$ cat src/rtl/mem_wb_latch.sv
// MEM/WB pipeline register and load formatter: pairs latched write-back control
// with next-cycle memory read data, extends sub-word loads, counts retired instructions.
module mem_wb_latch #(
  parameter int NB_DATA     = 32,
  parameter int NB_REG_ADDR = 5,
  parameter int NB_PC       = 32,
  parameter int NB_CNT      = 32
) (
  input  logic                   i_clk,
  input  logic                   i_rst_n,
  input  logic [NB_DATA-1:0]     i_mem_data,
  input  logic [NB_DATA-1:0]     i_alu_result,
  input  logic [NB_PC-1:0]       i_pc,
  input  logic [NB_REG_ADDR-1:0] i_reg_dst,
  input  logic                   i_reg_write,
  input  logic                   i_mem_to_reg,
  input  logic                   i_link,
  input  logic [1:0]             i_read_enable,
  input  logic                   i_signed,
  input  logic                   i_halt,
  input  logic                   i_valid,
  input  logic                   i_stall,
  input  logic                   i_flush,
  output logic [NB_DATA-1:0]     o_wb_data,
  output logic [NB_REG_ADDR-1:0] o_wb_reg,
  output logic                   o_reg_write,
  output logic                   o_halt,
  output logic [NB_CNT-1:0]      o_retired
);

  localparam logic [1:0] READ_DISABLE  = 2'b00;
  localparam logic [1:0] READ_BYTE     = 2'b01;
  localparam logic [1:0] READ_HALFWORD = 2'b10;
  localparam logic [1:0] READ_WORD     = 2'b11;

  function automatic logic [NB_DATA-1:0] extend_load(
    input logic [NB_DATA-1:0] raw,
    input logic [1:0]         code,
    input logic               sgn
  );
    logic [NB_DATA-1:0] res;
    res = '0;
    case (code)
      READ_BYTE:     res = {{(NB_DATA-8){sgn & raw[7]}}, raw[7:0]};
      READ_HALFWORD: res = {{(NB_DATA-16){sgn & raw[15]}}, raw[15:0]};
      READ_WORD:     res = raw;
      READ_DISABLE:  res = '0;
      default:       res = '0;
    endcase
    return res;
  endfunction

  logic                   valid_q, valid_d;
  logic                   reg_write_q, reg_write_d;
  logic                   mem_to_reg_q, mem_to_reg_d;
  logic                   link_q, link_d;
  logic                   halt_q, halt_d;
  logic                   signed_q, signed_d;
  logic [1:0]             read_en_q, read_en_d;
  logic [NB_REG_ADDR-1:0] reg_dst_q, reg_dst_d;
  logic [NB_DATA-1:0]     alu_q, alu_d;
  logic [NB_PC-1:0]       pc_q, pc_d;
  logic [NB_DATA-1:0]     hold_q, hold_d;
  logic                   hold_valid_q, hold_valid_d;
  logic [NB_CNT-1:0]      retired_q, retired_d;

  // Next state: flush beats stall beats a normal latch.
  always_comb begin
    valid_d      = valid_q;
    reg_write_d  = reg_write_q;
    mem_to_reg_d = mem_to_reg_q;
    link_d       = link_q;
    halt_d       = halt_q;
    signed_d     = signed_q;
    read_en_d    = read_en_q;
    reg_dst_d    = reg_dst_q;
    alu_d        = alu_q;
    pc_d         = pc_q;
    hold_d       = hold_q;
    hold_valid_d = hold_valid_q;
    retired_d    = retired_q;
    if (i_flush) begin
      valid_d      = 1'b0;
      reg_write_d  = 1'b0;
      mem_to_reg_d = 1'b0;
      link_d       = 1'b0;
      halt_d       = 1'b0;
      hold_valid_d = 1'b0;
    end else if (i_stall) begin
      // The memory only drives the load result for one cycle; capture it once.
      if (!hold_valid_q && valid_q && mem_to_reg_q) begin
        hold_d       = i_mem_data;
        hold_valid_d = 1'b1;
      end
    end else begin
      valid_d      = i_valid;
      reg_write_d  = i_reg_write;
      mem_to_reg_d = i_mem_to_reg;
      link_d       = i_link;
      halt_d       = i_halt;
      signed_d     = i_signed;
      read_en_d    = i_read_enable;
      reg_dst_d    = i_reg_dst;
      alu_d        = i_alu_result;
      pc_d         = i_pc;
      hold_valid_d = 1'b0;
      if (i_valid) retired_d = retired_q + NB_CNT'(1);
    end
  end

  always_ff @(posedge i_clk or negedge i_rst_n) begin
    if (!i_rst_n) begin
      valid_q      <= 1'b0;
      reg_write_q  <= 1'b0;
      mem_to_reg_q <= 1'b0;
      link_q       <= 1'b0;
      halt_q       <= 1'b0;
      signed_q     <= 1'b0;
      read_en_q    <= READ_DISABLE;
      reg_dst_q    <= '0;
      alu_q        <= '0;
      pc_q         <= '0;
      hold_q       <= '0;
      hold_valid_q <= 1'b0;
      retired_q    <= '0;
    end else begin
      valid_q      <= valid_d;
      reg_write_q  <= reg_write_d;
      mem_to_reg_q <= mem_to_reg_d;
      link_q       <= link_d;
      halt_q       <= halt_d;
      signed_q     <= signed_d;
      read_en_q    <= read_en_d;
      reg_dst_q    <= reg_dst_d;
      alu_q        <= alu_d;
      pc_q         <= pc_d;
      hold_q       <= hold_d;
      hold_valid_q <= hold_valid_d;
      retired_q    <= retired_d;
    end
  end

  // Write-back stage: only i_mem_data may reach the outputs combinationally.
  logic [NB_DATA-1:0] load_raw;
  logic [NB_DATA-1:0] load_ext;

  always_comb begin
    load_raw = hold_valid_q ? hold_q : i_mem_data;
    load_ext = extend_load(load_raw, read_en_q, signed_q);
    if (link_q)            o_wb_data = NB_DATA'(pc_q);
    else if (mem_to_reg_q) o_wb_data = load_ext;
    else                   o_wb_data = alu_q;
  end

  assign o_wb_reg    = reg_dst_q;
  assign o_reg_write = valid_q & reg_write_q & (reg_dst_q != '0);
  assign o_halt      = valid_q & halt_q;
  assign o_retired   = retired_q;

endmodule

$ cat config.mk
export PLATFORM = asap7
export DESIGN_NAME = mem_wb_latch
export DESIGN_NICKNAME = d
export VERILOG_FILES = /design/src/rtl/mem_wb_latch.sv
export SDC_FILE = /design/constraint.sdc
export NUM_CORES = 1
export LEC_CHECK = 0
export ABC_AREA = 1
export BUFFER_PORTS_ARGS = -buffer_cell BUFx2_ASAP7_75t_R
export CORE_AREA = 1 1 17.2 17.4
export CORNER = WC
export CTS_CLUSTER_DIAMETER = 20
export DETAILED_ROUTE_END_ITERATION = 8
export DIE_AREA = 0 0 18.2 18.4
export PLACE_DENSITY_LB_ADDON = 0.2
export SLEW_MARGIN = 20
export SYNTH_ARGS = -nofsm -noshare
export SYNTH_HDL_FRONTEND = slang
export SYNTH_SLANG_ARGS = --single-unit
$ cat constraint.sdc
# times in ps, capacitances in fF
create_clock -name i_clk -period 370 [get_ports i_clk]
set_input_delay 37 -clock i_clk [delete_from_list [all_inputs] [get_ports i_clk]]
set_output_delay 37 -clock i_clk [all_outputs]
set_load 5 [all_outputs]
==> results.sh, run 1 <==
export IMPL_run_status="finished with violations"
export IMPL_failed_checks="setup timing"
export IMPL_ys_seq_elements=142
export IMPL_swShare_pct=34.65
export IMPL_power_ir_vdd_worst_v=0.003433
export IMPL_crit_path_cell_trace="BUFx6f -> AO21x1 -> AO21x1 -> NOR2x2 -> BUFx6f -> AOI211x1 -> OAI21x1 -> BUFx3"
export IMPL_endpoint_kind="primary output"
export IMPL_layout_filler_cells=1371
export IMPL_multi_input_gate_area_um2=57.27
export IMPL_seq_area_frac_synth_pct=46.70
export IMPL_detailed_place_area_um2=142.8
export IMPL_hold_path_class="in2async"
export IMPL_cp_max_fo=9
export IMPL_cell_with_the_most_instances_after_synthesis="NOR2x1_ASAP7_75t_R"
export IMPL_tritoncts_buffer_count=17
export IMPL_class_of_the_most_critical_setup_path="reg2out"
export IMPL_setup_violations_final=82
export IMPL_power_frac_seq_pct=35.1
export IMPL_power_report_internal_total_mw=0.7431
export IMPL_synth_async_sr_flop_share_pct=100.0
export IMPL_reg2reg_depth=7
export IMPL_netlist_top_cells_count="NOR2x1_ASAP7_75t_R, AO21x1_ASAP7_75t_R, DFFASRHQNx1_ASAP7_75t_R"
export IMPL_drive_gt1_share_pct=51.79
export IMPL_detail_route_drc_violations=0
export IMPL_worstPathRequired_ps=333
export IMPL_cts_htree_levels=4
export IMPL_crit_slowest_cell="DFFASRHQNx1_ASAP7_75t_R"
export IMPL_route_antenna_remaining_nets=0
export IMPL_p_leak_nw=2173
export IMPL_cp_buffers_inverters=3
export IMPL_final_hold_violation_count=0
export IMPL_route_detailed_vias_per_inst=6.103
export IMPL_antenna_diode_count=0
export IMPL_fin_skew_ps=8.853
export IMPL_register_area_um2=53.83
export IMPL_grt_first_pass_wirelength_mm=4.659
export IMPL_route_m4_wl_um=297
export IMPL_critical_path_max_stage_delay_ps=93
export IMPL_clock_tree_from_tritoncts="built"
export IMPL_pin_count_of_the_biggest_net_entering_global_routing=58
export IMPL_finalCriticalPeriod_ps=526.5
export IMPL_first_global_vias=9632
export IMPL_layoutNonFillerInstCount=1711
export IMPL_powerDensity_mw_per_mm2=6242
export IMPL_fin_worst_hold_slack_ps=11.16
export IMPL_post_synth_cell_area_avg_um2=0.1437
export IMPL_worst_r2r_setup_slack_ps=-27
export IMPL_power_frac_clock_pct=29.3
export IMPL_count_of_input_and_output_buffers=183
export IMPL_layout_nets=1691
export IMPL_r2r_end="hold_q[17]"
export IMPL_routed_via_count=10440
export IMPL_placed_cells=1291
export IMPL_first_pass_iters=4
export IMPL_m3WireLength_mm=1.595
export IMPL_root_buffer="BUFx4_ASAP7_75t_R"
export IMPL_worst_setup_hold_path_clk_slew_ps=25
export IMPL_insertion_delay_ps=125
export IMPL_synthesis_area_um2=115.3
export IMPL_die_outline_area_um2=334.9
export IMPL_crit_arrival_ps=489
export IMPL_top_layer="M5"
export IMPL_layout_setup_ws_ps=-156.5
export IMPL_initial_utilization_pct=44.07
export IMPL_worst_path_top_cell_family_by_delay="compound AO/OA/AOI/OAI gates"
export IMPL_dieWidth_um=18.20
export IMPL_yosysWarningCount=1
export IMPL_max_freq_mhz=1900
export IMPL_leading_register_cell_type_out_of_synthesis="DFFASRHQNx1_ASAP7_75t_R"
export IMPL_routed_wl_mm=3.140
export IMPL_rows=60
export IMPL_ctsLongestPathBuffers=2
export IMPL_p_switching_mw=0.3951
export IMPL_area_growth_from_synthesis_to_layout_pct=58.50
export IMPL_max_cap_violations=0
export IMPL_core_area_um2=261.6
export IMPL_globalRouteTotalUtil_pct=10.80
export IMPL_crit_path_start_kind="flip-flop"
export IMPL_grt_setup_unrepaired="yes"
export IMPL_1st_iter_drt_viols=152
export IMPL_worst_r2r_src="hold_valid_q"
export IMPL_finish_instance_area_um2=182.7
export IMPL_synthesis_instances=802
export IMPL_power_combinational_fraction_pct=35.5
export IMPL_grt_overflow=0
export IMPL_wl_per_cell_um=1.835
export IMPL_tightestPinTransition_ps=154.9
export IMPL_slew_headroom_pct=51.58
export IMPL_m2Wirelength_mm=1.112
export IMPL_die_height_um=18.40
export IMPL_num_io_pins=184
export IMPL_clock_sink_count=142
export IMPL_synth_area_top_cells="DFFASRHQNx1_ASAP7_75t_R, NOR2x1_ASAP7_75t_R, AO21x1_ASAP7_75t_R"
export IMPL_max_slew_violation_total_from_the_final_report=0
export IMPL_gp_congestion=0.5575
export IMPL_synth_largest_area_cell="DFFASRHQNx1_ASAP7_75t_R"
export IMPL_finalCoreUtilization_pct=69.85
export IMPL_netlist_cell_type_count=30
export IMPL_synth_largest_type_area_fraction_pct=46.70
export IMPL_layout_worst_path_cycle_share_pct=142.3
export IMPL_detailedPlacementHpwl_mm=2.056
area by class of cell:
type / count / share of cell area [%]
inverter: 59 / 1.684
tap: 120 / 1.915
sequential: 142 / 29.46
clock buffer: 19 / 1.995
clock inverter: 13 / 1.045
timing repair buffer: 661 / 29.15
tie: 142 / 3.400
multi-input combinational: 555 / 31.35
layer usage:
metal	up-vias	global-route usage, %
M1	4042	-
M2	5618	24.62
M3	642	21.88
M4	141	3.195
M5	0	3.407
M6	0	0
M7	-	0
worst register-to-register path, stage by stage (launching register included):
cell and delay [ps]:
DFFASRHQNx1_ASAP7_75t_R 88, BUFx6f_ASAP7_75t_R 34, BUFx3_ASAP7_75t_R 35, BUFx12f_ASAP7_75t_R 33
AND4x2_ASAP7_75t_R 76, BUFx2_ASAP7_75t_R 44, BUFx6f_ASAP7_75t_R 27, AO21x1_ASAP7_75t_R 28
how the worst max path moves through the flow:
stage                      start             to  slack [ps]  depth (start not counted)
detailed placement  hold_valid_q     hold_q[28]         -46                          4
finish              hold_valid_q  o_wb_data[28]        -156                          8
floorplan           o_retired[0]  o_retired[30]         -36                          8
CTS                 hold_valid_q  o_wb_data[21]        -158                          8
global placement    hold_valid_q     hold_q[22]         -38                          4
global route        hold_valid_q  o_wb_data[28]        -177                          8
cells by family after synthesis:
kind of cell | after synthesis | share of synthesized area [%]
and+or+nand+nor | 290 | 23.20
AOI/OAI and AO/OA | 239 | 21.24
buffers and inverters | 105 | 5.350
other | 1 | 0.03795
xor gates and xnor gates | 25 | 3.478
DFF | 142 | 46.70
through the flow:
stage               TNS [ps]  power, mW  worst slack, ps
floorplan             -213.9     0.6165           -36.46
global placement       -2083     0.7049           -38.03
detailed placement     -2401     0.7063           -45.50
CTS                    -4993      1.112           -158.0
global route           -6652      1.172           -176.9
finish                 -5510      1.140           -156.5
power groups by stage:
stage	combinational, mW	sequential (mW)	clock, mW
floorplan	0.213	0.404	0
global placement	0.298	0.407	0
detailed placement	0.300	0.406	0
CTS	0.375	0.400	0.337
global route	0.422	0.404	0.346
finish	0.405	0.401	0.335
layout by cell type, fill, tap and decap left out, types with 2 or more instances in the layout:
| cell type | n |
|---|---|
| INVx2_ASAP7_75t_R | 21 |
| DFFASRHQNx1_ASAP7_75t_R | 142 |
| OA21x2_ASAP7_75t_R | 11 |
| AO22x1_ASAP7_75t_R | 4 |
| NOR2x2_ASAP7_75t_R | 18 |
| BUFx6f_ASAP7_75t_R | 36 |
| XOR2x2_ASAP7_75t_R | 25 |
| AND3x1_ASAP7_75t_R | 6 |
| INVx4_ASAP7_75t_R | 3 |
| AND4x2_ASAP7_75t_R | 4 |
| BUFx10_ASAP7_75t_R | 17 |
| TIEHIx1_ASAP7_75t_R | 142 |
| OR4x1_ASAP7_75t_R | 2 |
| BUFx4f_ASAP7_75t_R | 2 |
| BUFx3_ASAP7_75t_R | 87 |
| OAI22x1_ASAP7_75t_R | 8 |
| NAND3x1_ASAP7_75t_R | 6 |
| INVx5_ASAP7_75t_R | 4 |
| NOR2x1_ASAP7_75t_R | 169 |
| NAND2x1_ASAP7_75t_R | 39 |
| BUFx2_ASAP7_75t_R | 530 |
| AND2x2_ASAP7_75t_R | 7 |
| AOI22x1_ASAP7_75t_R | 8 |
| OR3x1_ASAP7_75t_R | 3 |
| INVx3_ASAP7_75t_R | 8 |
| AOI21x1_ASAP7_75t_R | 3 |
| OAI21x1_ASAP7_75t_R | 21 |
| INVx1_ASAP7_75t_R | 32 |
| AND4x1_ASAP7_75t_R | 3 |
| NAND2x2_ASAP7_75t_R | 11 |
| CKINVDCx5p33_ASAP7_75t_R | 2 |
| NOR3x1_ASAP7_75t_R | 2 |
| OA211x2_ASAP7_75t_R | 7 |
| AO21x1_ASAP7_75t_R | 160 |
| NOR3x2_ASAP7_75t_R | 3 |
| OR2x2_ASAP7_75t_R | 16 |
| BUFx12f_ASAP7_75t_R | 5 |
| AOI211x1_ASAP7_75t_R | 16 |
repair_timing:
action / in CTS / in global routing
cloned: 2 / 8
hold buffers: 273 / 55
endpoints found under the hold margin: 165 / 37
pin swaps: 30 / 27
setup endpoints to repair: 107 / 112
setup buffers: 30 / 20
(Power assumes the default switching activity.)
==> inputs of run 2 (changes only) <==
--- a/config.mk
+++ b/config.mk
@@ -6,13 +6,13 @@
 export NUM_CORES = 1
 export LEC_CHECK = 0
 export ABC_AREA = 1
-export BUFFER_PORTS_ARGS = -buffer_cell BUFx2_ASAP7_75t_R
 export CORE_AREA = 1 1 17.2 17.4
 export CORNER = WC
 export CTS_CLUSTER_DIAMETER = 20
 export DETAILED_ROUTE_END_ITERATION = 8
 export DIE_AREA = 0 0 18.2 18.4
-export PLACE_DENSITY_LB_ADDON = 0.2
+export DONT_BUFFER_PORTS = 1
+export PLACE_DENSITY_LB_ADDON = 0.1
 export SLEW_MARGIN = 20
 export SYNTH_ARGS = -nofsm -noshare
 export SYNTH_HDL_FRONTEND = slang
==> run 2 against run 1 <==
  * Maximum frequency about the same
  * Sequential share of layout area grew 1.6 points
  * Clock-buffer cell count is the same
  * First-iteration DRC count rose by 55%
  * Design area decreased by 5.3%
  * The flow still finishes with violations (setup timing)
  * Global-route usage fell by 0.35 points
  * Highest routed layer unchanged
  * Die area unchanged
  * Clock power up 1%
==> results.sh, run 2 (synthesized netlist as in run 1, its figures left out) <==
export IMPL_max_cap_violations=0
export IMPL_grt_setup_unrepaired="yes"
export IMPL_layout_setup_ws_ps=-156.1
export IMPL_antenna_diode_count=0
export IMPL_fin_worst_hold_slack_ps=5.844
export IMPL_die_height_um=18.40
export IMPL_failed_checks="setup timing"
export IMPL_fin_skew_ps=9.045
export IMPL_first_global_vias=8662
export IMPL_powerDensity_mw_per_mm2=6416
export IMPL_final_hold_violation_count=0
export IMPL_clock_tree_from_tritoncts="built"
export IMPL_route_m4_wl_um=321
export IMPL_ctsLongestPathBuffers=2
export IMPL_holdCritStartpoint="i_flush"
export IMPL_worst_hold_path_endpoint="o_retired[20]"
export IMPL_count_of_input_and_output_buffers=0
export IMPL_r2r_end="hold_q[5]"
export IMPL_grt_overflow=0
export IMPL_class_of_the_most_critical_setup_path="reg2out"
export IMPL_crit_path_start_kind="flip-flop"
export IMPL_clock_sink_count=142
export IMPL_worst_r2r_src="hold_valid_q"
export IMPL_dieWidth_um=18.20
export IMPL_detailedPlacementHpwl_mm=2.032
export IMPL_rows=60
export IMPL_crit_path_cell_trace="BUFx5 -> NOR2x1 -> AO21x1 -> AOI211x1 -> OAI21x1"
export IMPL_route_antenna_remaining_nets=0
export IMPL_die_outline_area_um2=334.9
export IMPL_insertion_delay_ps=125
export IMPL_detail_route_drc_violations=0
export IMPL_power_ir_vdd_worst_v=0.003501
export IMPL_worst_setup_hold_path_clk_slew_ps=26
export IMPL_finalCriticalPeriod_ps=526.1
export IMPL_crit_arrival_ps=489
export IMPL_worstPathRequired_ps=333
export IMPL_cp_max_fo=33
export IMPL_tritoncts_buffer_count=17
export IMPL_initial_utilization_pct=44.07
export IMPL_pin_count_of_the_biggest_net_entering_global_routing=83
export IMPL_routed_via_count=10090
export IMPL_endpoint_kind="primary output"
export IMPL_area_growth_from_synthesis_to_layout_pct=50.11
export IMPL_fin_tns_setup_ps=-6356
export IMPL_finish_instance_area_um2=173.0
export IMPL_tightestPinTransition_ps=161.8
export IMPL_layout_nets=1604
export IMPL_worst_hold_path_num_cells=4
export IMPL_m3WireLength_mm=1.563
export IMPL_num_io_pins=184
export IMPL_core_area_um2=261.6
export IMPL_grt_first_pass_wirelength_mm=4.439
export IMPL_report_power_total_mw=1.110
export IMPL_gp_congestion=0.5776
export IMPL_m2Wirelength_mm=1.102
export IMPL_max_freq_mhz=1901
export IMPL_layout_cells_most_common_list="BUFx2_ASAP7_75t_R, NOR2x1_ASAP7_75t_R, AO21x1_ASAP7_75t_R"
export IMPL_run_status="finished with violations"
export IMPL_p_leak_nw=1906
export IMPL_layout_cells_most_common="BUFx2_ASAP7_75t_R"
export IMPL_route_detailed_vias_per_inst=6.210
export IMPL_globalRouteTotalUtil_pct=10.46
export IMPL_reg2reg_depth=5
export IMPL_routed_wl_mm=3.126
export IMPL_1st_iter_drt_viols=236
export IMPL_hold_path_class="in2reg"
export IMPL_slew_headroom_pct=49.43
export IMPL_worst_r2r_setup_slack_ps=-54
export IMPL_drive_gt1_share_pct=48.14
export IMPL_critical_path_max_stage_delay_ps=120
export IMPL_setup_violations_final=86
export IMPL_crit_slowest_cell="DFFASRHQNx1_ASAP7_75t_R"
export IMPL_max_slew_violation_total_from_the_final_report=0
export IMPL_layout_worst_path_cycle_share_pct=142.2
export IMPL_detailed_place_area_um2=129.7
export IMPL_wl_per_cell_um=1.925
export IMPL_root_buffer="BUFx4_ASAP7_75t_R"
export IMPL_first_pass_iters=3
export IMPL_cts_htree_levels=4
## run 2: cell type report
class | instances | area (µm²)
Fill cell | 1351 | 88.53
Sequential cell | 142 | 53.83
Clock buffer | 19 | 3.747
Multi-Input combinational cell | 554 | 56.45
Tap cell | 120 | 3.499
Tie cell | 142 | 6.211
Clock inverter | 13 | 1.691
Timing Repair Buffer | 575 | 44.63
Inverter | 59 | 2.974
## run 2: worst max path at each step
stage	startpoint	endpoint	slack, ps	cells after the start
6_report	hold_valid_q	o_wb_data[24]	-156	5
5_1_grt	hold_valid_q	o_wb_data[28]	-178	6
4_1_cts	hold_valid_q	o_wb_data[28]	-162	7
3_5_place_dp	hold_valid_q	hold_q[9]	-52	4
3_3_place_gp	hold_valid_q	hold_q[4]	-40	4
2_1_floorplan	o_retired[0]	o_retired[30]	-36	8
## run 2: per-layer routing
metal  global-route usage (%)  up-vias  share of wire [%]
M1                          -     3866                  -
M2                      23.47     5427                 35
M3                      20.47      648                 50
M4                      4.178      144                 10
M5                      3.527        0                4.4
M6                          0        0                  0
M7                          0        -                  0
## run 2: power by group
part           switching, mW  total (mW)  internal [mW]
Combinational          0.184       0.369          0.184
Sequential            0.0451       0.402          0.356
Clock                  0.158       0.339          0.181
## run 2: what timing repair did
item,in CTS,in global routing
cloned,1,0
hold endpoints to repair,259,149
hold buffers,235,207
endpoints found under the setup margin,96,105
pin swaps,29,42
setup buffers,22,14
## run 2: worst max-delay path, delay by kind of cell, from the launching register on
family | cells | cell delay [ps]
AO/OA/AOI/OAI | 3 | 128
buffers and inverters | 1 | 82
flip-flops | 1 | 120
AND/OR/NAND/NOR | 1 | 26
## run 2: metrics by stage
| step | std cells | setup slack, ps | util (%) |
|---|---|---|---|
| floorplan | 943 | -36.46 | - |
| global placement | 1114 | -39.98 | 49.58 |
| detailed placement | 1114 | -51.77 | 49.58 |
| CTS | 1404 | -162.3 | 59.29 |
| global route | 1624 | -177.8 | 66.15 |
| finish | 1624 | -156.1 | 66.15 |
==> inputs of run 3 (changes only) <==
--- a/config.mk
+++ b/config.mk
@@ -13,6 +13,7 @@
 export DIE_AREA = 0 0 18.2 18.4
 export DONT_BUFFER_PORTS = 1
 export PLACE_DENSITY_LB_ADDON = 0.1
+export RECOVER_POWER = 100
 export SLEW_MARGIN = 20
 export SYNTH_ARGS = -nofsm -noshare
 export SYNTH_HDL_FRONTEND = slang
==> run 3 against run 2 <==
  * The flow still finishes with violations (setup timing)
  * Global-route usage unchanged
  * First-iteration DRC count is 6.4% lower
  * Via count is 0.69% lower
  * Maximum frequency hardly changed
  * Sequential cell count unchanged
  * Register-to-register slack barely moved
  * Largest cell class unchanged
  * Worst hold slack improved by 6.0 ps
  * Sequential power hardly changed
  * Die area stayed put
==> results.sh, run 3 (synthesized netlist as in run 1, its figures left out) <==
export IMPL_route_antenna_remaining_nets=0
export IMPL_dieWidth_um=18.20
export IMPL_detailedPlacementHpwl_mm=2.032
export IMPL_ctsLongestPathBuffers=2
export IMPL_detailed_place_area_um2=129.7
export IMPL_class_of_the_most_critical_setup_path="reg2out"
export IMPL_grt_m2_usage_pct=23.47
export IMPL_power_report_internal_total_mw=0.7197
export IMPL_first_global_vias=8662
export IMPL_wl_per_cell_um=1.920
export IMPL_worstPathRequired_ps=333
export IMPL_detail_route_drc_violations=0
export IMPL_clock_tree_from_tritoncts="built"
export IMPL_layout_cells_most_common_list="BUFx2_ASAP7_75t_R, NOR2x1_ASAP7_75t_R, AO21x1_ASAP7_75t_R"
export IMPL_gp_congestion=0.5776
export IMPL_layout_worst_path_cycle_share_pct=142.2
export IMPL_grt_overflow=0
export IMPL_area_growth_from_synthesis_to_layout_pct=49.42
export IMPL_power_combinational_fraction_pct=33.1
export IMPL_route_m4_wl_um=315
export IMPL_max_cap_violations=0
export IMPL_holdCritStartpoint="i_flush"
export IMPL_rows=60
export IMPL_root_buffer="BUFx4_ASAP7_75t_R"
export IMPL_globalRouteTotalUtil_pct=10.46
export IMPL_finalCriticalPeriod_ps=526.1
export IMPL_tightestPinTransition_ps=316.3
export IMPL_r2r_end="hold_q[5]"
export IMPL_insertion_delay_ps=125
export IMPL_routed_via_count=10020
export IMPL_drive_gt1_share_pct=47.81
export IMPL_crit_arrival_ps=489
export IMPL_worst_r2r_src="hold_valid_q"
export IMPL_hold_path_class="in2reg"
export IMPL_grt_first_pass_wirelength_mm=4.439
export IMPL_power_frac_seq_pct=36.2
export IMPL_core_area_um2=261.6
export IMPL_grt_setup_unrepaired="yes"
export IMPL_max_slew_violation_total_from_the_final_report=0
export IMPL_failed_checks="setup timing"
export IMPL_grt_util_m4_pct=4.178
export IMPL_route_detailed_vias_per_inst=6.167
export IMPL_finish_instance_area_um2=172.2
export IMPL_initial_utilization_pct=44.07
export IMPL_slew_headroom_pct=1.163
export IMPL_worst_hold_path_endpoint="o_retired[20]"
export IMPL_p_leak_nw=1886
export IMPL_grt_use_m3_pct=20.47
export IMPL_die_height_um=18.40
export IMPL_layout_nets=1604
export IMPL_pin_count_of_the_biggest_net_entering_global_routing=83
export IMPL_cp_max_fo=11
export IMPL_m3WireLength_mm=1.563
export IMPL_num_io_pins=184
export IMPL_worst_hold_path_num_cells=4
export IMPL_clock_sink_count=142
export IMPL_powerDensity_mw_per_mm2=6424
export IMPL_detailedPlace_worstSlack_ps=-51.77
export IMPL_report_power_total_mw=1.107
export IMPL_layout_cells_most_common="BUFx2_ASAP7_75t_R"
export IMPL_fin_skew_ps=9.085
export IMPL_antenna_diode_count=0
export IMPL_p_switching_mw=0.3849
export IMPL_final_hold_violation_count=0
export IMPL_finalCoreUtilization_pct=65.85
export IMPL_power_frac_clock_pct=30.6
export IMPL_crit_path_start_kind="flip-flop"
export IMPL_worst_r2r_setup_slack_ps=-53
export IMPL_power_ir_vdd_worst_v=0.003502
export IMPL_swShare_pct=34.78
export IMPL_setup_violations_final=122
export IMPL_first_pass_iters=3
export IMPL_cts_htree_levels=4
export IMPL_routed_wl_mm=3.118
export IMPL_grt_busiest_layer="M2"
export IMPL_fin_tns_setup_ps=-7109
export IMPL_m2Wirelength_mm=1.101
export IMPL_die_outline_area_um2=334.9
export IMPL_run_status="finished with violations"
export IMPL_layout_setup_ws_ps=-156.1
export IMPL_1st_iter_drt_viols=221
export IMPL_count_of_input_and_output_buffers=0
export IMPL_tritoncts_buffer_count=17
export IMPL_max_freq_mhz=1901
export IMPL_endpoint_kind="primary output"
export IMPL_reg2reg_depth=5
export IMPL_worst_setup_hold_path_clk_slew_ps=26
## run 3: cell count changes in the layout (fill, tap and decap cells not counted)
cell                 before  now
BUFx5_ASAP7_75t_R         2    1
NOR2x2_ASAP7_75t_R       12    9
BUFx3_ASAP7_75t_R        36   39
BUFx2_ASAP7_75t_R       511  514
BUFx16f_ASAP7_75t_R       1    0
INVx2_ASAP7_75t_R        21   19
INVx1_ASAP7_75t_R        35   37
BUFx8_ASAP7_75t_R         3    1
NOR2x1_ASAP7_75t_R      175  178
BUFx6f_ASAP7_75t_R       22   20
## run 3: worst max-delay path by stage
stage,cells past startpoint,start,slack [ps],end
after global placement,4,hold_valid_q,-40,hold_q[4]
after floorplan,8,o_retired[0],-36,o_retired[30]
after detailed placement,4,hold_valid_q,-52,hold_q[9]
final,6,hold_valid_q,-156,o_wb_data[28]
after CTS,7,hold_valid_q,-162,o_wb_data[28]
after global routing,6,hold_valid_q,-178,o_wb_data[28]
## run 3: power by group through the flow
stage,Sequential [mW],Clock (mW),Combinational [mW]
floorplan,0.404,0,0.213
CTS,0.401,0.343,0.325
finish,0.401,0.339,0.367
global route,0.404,0.354,0.383
detailed placement,0.407,0,0.254
global placement,0.406,0,0.251
## run 3: layout make-up
type,instances,area [µm²]
Clock inverter,13,1.691
Timing Repair Buffer,575,44.03
Multi-Input combinational cell,554,56.28
Tie cell,142,6.211
Tap cell,120,3.499
Fill cell,1358,89.33
Inverter,59,2.945
Clock buffer,19,3.747
Sequential cell,142,53.83
## run 3: worst max-delay path, stage by stage (launching register included)
cell and delay, ps:
DFFASRHQNx1_ASAP7_75t_R 114, NOR2x1_ASAP7_75t_R 31, AO21x1_ASAP7_75t_R 43, AO21x2_ASAP7_75t_R 51, BUFx6f_ASAP7_75t_R 41, AOI211x1_ASAP7_75t_R 36
OAI21x1_ASAP7_75t_R 46
## run 3: timing repair
item | 4_1_cts | 5_1_grt
gates cloned | 1 | 0
endpoints found under the hold margin | 259 | 149
setup buffers | 22 | 14
hold buffers | 235 | 207
setup endpoints to repair | 96 | 105
pin swaps | 29 | 42
## run 3: per-layer routing
metal  up-vias  share of wire [%]
M4         142                 10
M6           0                  0
M7           -                  0
M2        5410                 35
M1        3866                  -
M5           0                4.4
M3         597                 50
## run 3: per-stage QoR
stage,std cells,hold slack (ps)
2_1_floorplan,943,8.752
3_3_place_gp,1114,13.23
3_5_place_dp,1114,12.58
4_1_cts,1404,-58.60
5_1_grt,1624,9.598
6_report,1624,11.80
